File: src/rtl/branch_predictor_table.sv
// PC-indexed table of saturating branch counters with misprediction statistics.
// Optional gshare indexing is enabled by defining BRANCH_PREDICTOR_GSHARE_EN.
module branch_predictor_table #(
  parameter int unsigned PC_W       = 32,
  parameter int unsigned INDEX_BITS = 4,
  parameter int unsigned CTR_BITS   = 2,
  parameter int unsigned HIST_BITS  = 4,
  parameter int unsigned CNT_W      = 16
) (
  input  logic                  clk_i,
  input  logic                  rst_i,
  input  logic [PC_W-1:0]       lookup_pc_i,
  output logic                  predict_o,
  output logic [INDEX_BITS-1:0] predict_idx_o,
  input  logic                  update_i,
  input  logic [INDEX_BITS-1:0] update_idx_i,
  input  logic                  result_i,
  input  logic                  update_pred_i,
  input  logic                  clear_stats_i,
  output logic [CNT_W-1:0]      branch_cnt_o,
  output logic [CNT_W-1:0]      mispredict_cnt_o
);

  localparam int unsigned ENTRIES = 1 << INDEX_BITS;
  localparam logic [CTR_BITS-1:0] CTR_INIT = CTR_BITS'((1 << (CTR_BITS - 1)) - 1);
  localparam logic [CTR_BITS-1:0] CTR_MAX  = '1;
  localparam logic [CNT_W-1:0]    CNT_MAX  = '1;

  logic [CTR_BITS-1:0]   table_q [ENTRIES];
  logic [INDEX_BITS-1:0] pc_idx;
  logic [INDEX_BITS-1:0] lookup_idx;
  logic [CTR_BITS-1:0]   upd_ctr;
  logic [CTR_BITS-1:0]   upd_ctr_next;
  logic                  unused_pc_bits;

  // Word-aligned PC bits select the entry; the rest of the PC is not part of the hash.
  assign pc_idx         = lookup_pc_i[INDEX_BITS+1:2];
  assign unused_pc_bits = ^{lookup_pc_i[PC_W-1:INDEX_BITS+2], lookup_pc_i[1:0]};

`ifdef BRANCH_PREDICTOR_GSHARE_EN
  logic [HIST_BITS-1:0] ghr_q;

  // History shifts only on resolved branches; lookups see the pre-update value.
  always_ff @(posedge clk_i or posedge rst_i) begin
    if (rst_i) begin
      ghr_q <= '0;
    end else if (update_i) begin
      ghr_q <= HIST_BITS'({ghr_q, result_i});
    end
  end

  assign lookup_idx = pc_idx ^ INDEX_BITS'(ghr_q);
`else
  assign lookup_idx = pc_idx;
`endif

  assign predict_idx_o = lookup_idx;
  assign predict_o     = table_q[lookup_idx][CTR_BITS-1];

  // Saturating increment/decrement of the entry being resolved.
  always_comb begin
    upd_ctr      = table_q[update_idx_i];
    upd_ctr_next = upd_ctr;
    if (result_i) begin
      if (upd_ctr != CTR_MAX) upd_ctr_next = upd_ctr + CTR_BITS'(1);
    end else begin
      if (upd_ctr != '0) upd_ctr_next = upd_ctr - CTR_BITS'(1);
    end
  end

  always_ff @(posedge clk_i or posedge rst_i) begin
    if (rst_i) begin
      for (int i = 0; i < int'(ENTRIES); i++) begin
        table_q[i] <= CTR_INIT;
      end
    end else if (update_i) begin
      table_q[update_idx_i] <= upd_ctr_next;
    end
  end

  // Statistics saturate at all-ones; clear wins over a same-cycle update.
  always_ff @(posedge clk_i or posedge rst_i) begin
    if (rst_i) begin
      branch_cnt_o     <= '0;
      mispredict_cnt_o <= '0;
    end else if (clear_stats_i) begin
      branch_cnt_o     <= '0;
      mispredict_cnt_o <= '0;
    end else if (update_i) begin
      if (branch_cnt_o != CNT_MAX) branch_cnt_o <= branch_cnt_o + CNT_W'(1);
      if ((update_pred_i != result_i) && (mispredict_cnt_o != CNT_MAX)) begin
        mispredict_cnt_o <= mispredict_cnt_o + CNT_W'(1);
      end
    end
  end

endmodule

File: config.mk
export PLATFORM = ihp-sg13g2
export DESIGN_NAME = branch_predictor_table
export DESIGN_NICKNAME = d
export VERILOG_FILES = /design/src/rtl/branch_predictor_table.sv
export SDC_FILE = /design/constraint.sdc
export NUM_CORES = 1
export LEC_CHECK = 0
export BUFFER_PORTS_ARGS = -buffer_cell sg13g2_buf_2
export CORE_ASPECT_RATIO = 0.7
export CORE_MARGIN = 35
export CORE_UTILIZATION = 50
export DETAILED_ROUTE_END_ITERATION = 10
export PLACE_DENSITY = 0.85
export SYNTH_ARGS = -nofsm -noshare
export SYNTH_HDL_FRONTEND = slang
export SYNTH_SLANG_ARGS = --single-unit
export TNS_END_PERCENT = 20
File: constraint.sdc
create_clock -name clk_i -period 1.6 [get_ports clk_i]
set_clock_uncertainty 0.15 [all_clocks]
set_input_delay 0.08 -clock clk_i [delete_from_list [all_inputs] [get_ports clk_i]]
set_output_delay 0.08 -clock clk_i [all_outputs]
set_load 0.01 [all_outputs]
==> flow_metrics.tcl <==
set metrics [dict create \
    synth-simple-area-share 0.176 \
    p_per_area_nw_per_um2 609 \
    maxSlewViolCount 0 \
    antenna_found_initial 0 \
    core_area_um2 12100 \
    whs_endpoint "mispredict_cnt_o[15]" \
    synthFlopType "dfrbpq_1" \
    ys_top_cells_by_area "dfrbpq_1 (50%), mux2_1 (11%), mux4_1 (7.8%)" \
    antenna_left 0 \
    power.leakage_nw 346 \
    cts_tree "done" \
    yosysTopAreaCell "dfrbpq_1" \
    netlist_area_um2 6320 \
    cts_buffers 17 \
    finalCritPeriodShare 0.935 \
    slew_headroom 0.883 \
    metal4_usage 0 \
    rows 24 \
    syn_avg_cell_area_um2 19.2 \
    drc 0 \
    areaGrowthSynthToFinish_pct 15.2 \
    overflow 0 \
    die_w_um 204 \
    crit_path_start_kind "flop" \
    nFillCells 637 \
    fmax_mhz 668 \
    ys_warn_count 1 \
    nNetsFinal 452 \
    startpoint "branch_cnt_o[1]" \
    synth_comb_area_leader "multiplexers" \
    synth_top_cell_area_share 0.496 \
    dieArea_um2 33500 \
    cp_top_family "simple AND/OR/NAND/NOR gates" \
    period_needed_ns 1.50 \
    post_drt_via_cell_ratio 6.63 \
    initial_core_util 0.520 \
    io_buffers 50 \
    dpl.hpwl_um 9730 \
    cts-htree-levels 4 \
    synth_cells 329 \
    maxCapViolCount 0 \
    layout_commonest_cell "dfrbpq_1" \
    max_slew.worst_pin.slew_ns 0.294 \
    grt_pass1_vias 2812 \
    crit_arrival_ns 1.54 \
    slowest_stage "dfrbpq_1" \
    cts_buffer_depth 2 \
    grt_busiest_layer "Metal2" \
    reg2reg_from "branch_cnt_o[1]" \
    finalHoldViolCount 0 \
    synth_mux_area_frac 0.190 \
    cts_resized 0 \
    top_level_ports 79 \
    grt_pass1_wl_um 18900 \
    gp_congestion 0.477 \
    drive_above_1_share 0.189 \
    path_cells "nand4_1 -> nor4_1 -> a21o_1 -> buf_1 -> or3_1 -> a21oi_1" \
    drt-total-wl_um 12200 \
    critPathMaxStageDelay_ns 0.25 \
    synth_nets 371 \
    violations "max-fanout violations" \
    drv_fanout 1 \
    nWellTaps 0 \
    n_antenna_cell 0 \
    synth-compound-area-share 0.0666 \
    ctsHoldBuffers 4 \
    crit_buf_inv 1 \
    synth_xor_area_frac 0.0253 \
    grt_max_degree 17 \
    r2r_end "branch_cnt_o[3]" \
    use_metal2 0.130 \
    die_h_um 164 \
    r2r_setup_slack_ns 0.10 \
    grt_use_total 0.0495 \
    synth_cell_types 33 \
    ys_ff_latch 64 \
    timing.hold.ws_ns 0.0133 \
    num_vias 2706 \
    cts_setup_buffers 0 \
    hold_path.class "in2reg" \
    cts.clk_slew.worst_paths_ns 0.03 \
    hold_path_depth 5 \
    ff2ff_path_depth 6 \
    finish.utilization 0.599 \
    insertion_delay_ns 0.32 \
    numClockSinks 64 \
    rsz0062_at_grt "false" \
    dr.pass1.iters 4 \
    initialDrtViolationCount 279 \
    status "finished, violations left" \
    final_cell_mix "dfrbpq_1 (64), buf_2 (51), mux2_1 (39), nor2_1 (32), buf_1 (26)" \
    fin_setup_tns_ns 0 \
    wire_per_inst_um 30.0 \
    path_class "reg2reg" \
    clockRootBuffer "buf_4" \
    cp_max_fo 8 \
    cp.required_ns 1.64 \
    peakVddDrop_uv 3980 \
    crit_path_end_kind "flop" \
    holdCritStartpoint "update_pred_i" \
    setup_viol 0 \
    yosysSeqAreaShare 0.496 \
    gr-usage-metal3 0.0749 \
]
==> registers in the layout, summed over array words and instances, names as in the netlist <==
signal and cells:
branch_cnt_o 16, mispredict_cnt_o 16, table_q 32
==> routing by layer <==
metal / part of all wire / vias up / routed length [um]
Metal5: 0 / - / 0
Metal4: 0.026 / 0 / 315
Metal3: 0.41 / 65 / 5000
Metal2: 0.57 / 1242 / 6930
Metal1: - / 1399 / -
==> how the worst max path moves through the flow <==
stage                                      to  cells after the start
after floorplan               branch_cnt_o[0]                      1
after global placement            table_q[30]                      7
after detailed placement      branch_cnt_o[3]                      6
after CTS                     branch_cnt_o[3]                      6
after global routing      mispredict_cnt_o[5]                      6
final                         branch_cnt_o[3]                      6
==> worst min-delay path: cells and delay by family <==
kind                   cells  cell delay [ns]
AO/OA/AOI/OAI              1             0.06
AND/OR/NAND/NOR            2             0.14
XOR/XNOR                   1             0.11
buffers and inverters      1             0.05
==> synth_stat cells, types with 6 or more instances <==
cell       n
a21oi_1   18
nor3_1    13
dfrbpq_1  64
nand4_1    9
nand2_1   17
buf_1     14
mux2_1    39
inv_1     17
nor2_1    32
o21ai_1   19
or3_1      8
xnor2_1    7
mux4_1    13
nand3_1    9
buf_2      6
==> cell type report <==
class,count,area (um^2),share of cell area
clock buffer,17,392,0.0539
sequential,64,3140,0.431
multi-input combinational,226,2900,0.398
timing repair buffer,84,760,0.104
inverter,17,92.5,0.0127
==> power by group <==
group	switching [mW]	internal, mW
sequential	0.127	2.54
clock	0.422	0.750
combinational	0.249	0.342
total	0.799	3.63
==> through the flow <==
stage	worst slack, ns	total power [mW]	instances	area [um^2]
final	0.103	4.43	408	7280
after global routing	0.000556	4.59	408	7280
after CTS	0.0998	4.45	408	7280
after detailed placement	0.102	3.26	387	6820
after global placement	0.157	3.23	387	6820
after floorplan	0.0412	3.11	329	6320
==> logic make-up (layout without fill, tap and decap cells) <==
logic type,count (synthesis),after routing
flip-flops,64,64
multiplexers,52,52
AND/OR/NAND/NOR,119,119
AO/OA/AOI/OAI,44,44
XOR/XNOR,11,11
buffers and inverters,39,118
Power figures use the tool's default switching activity.
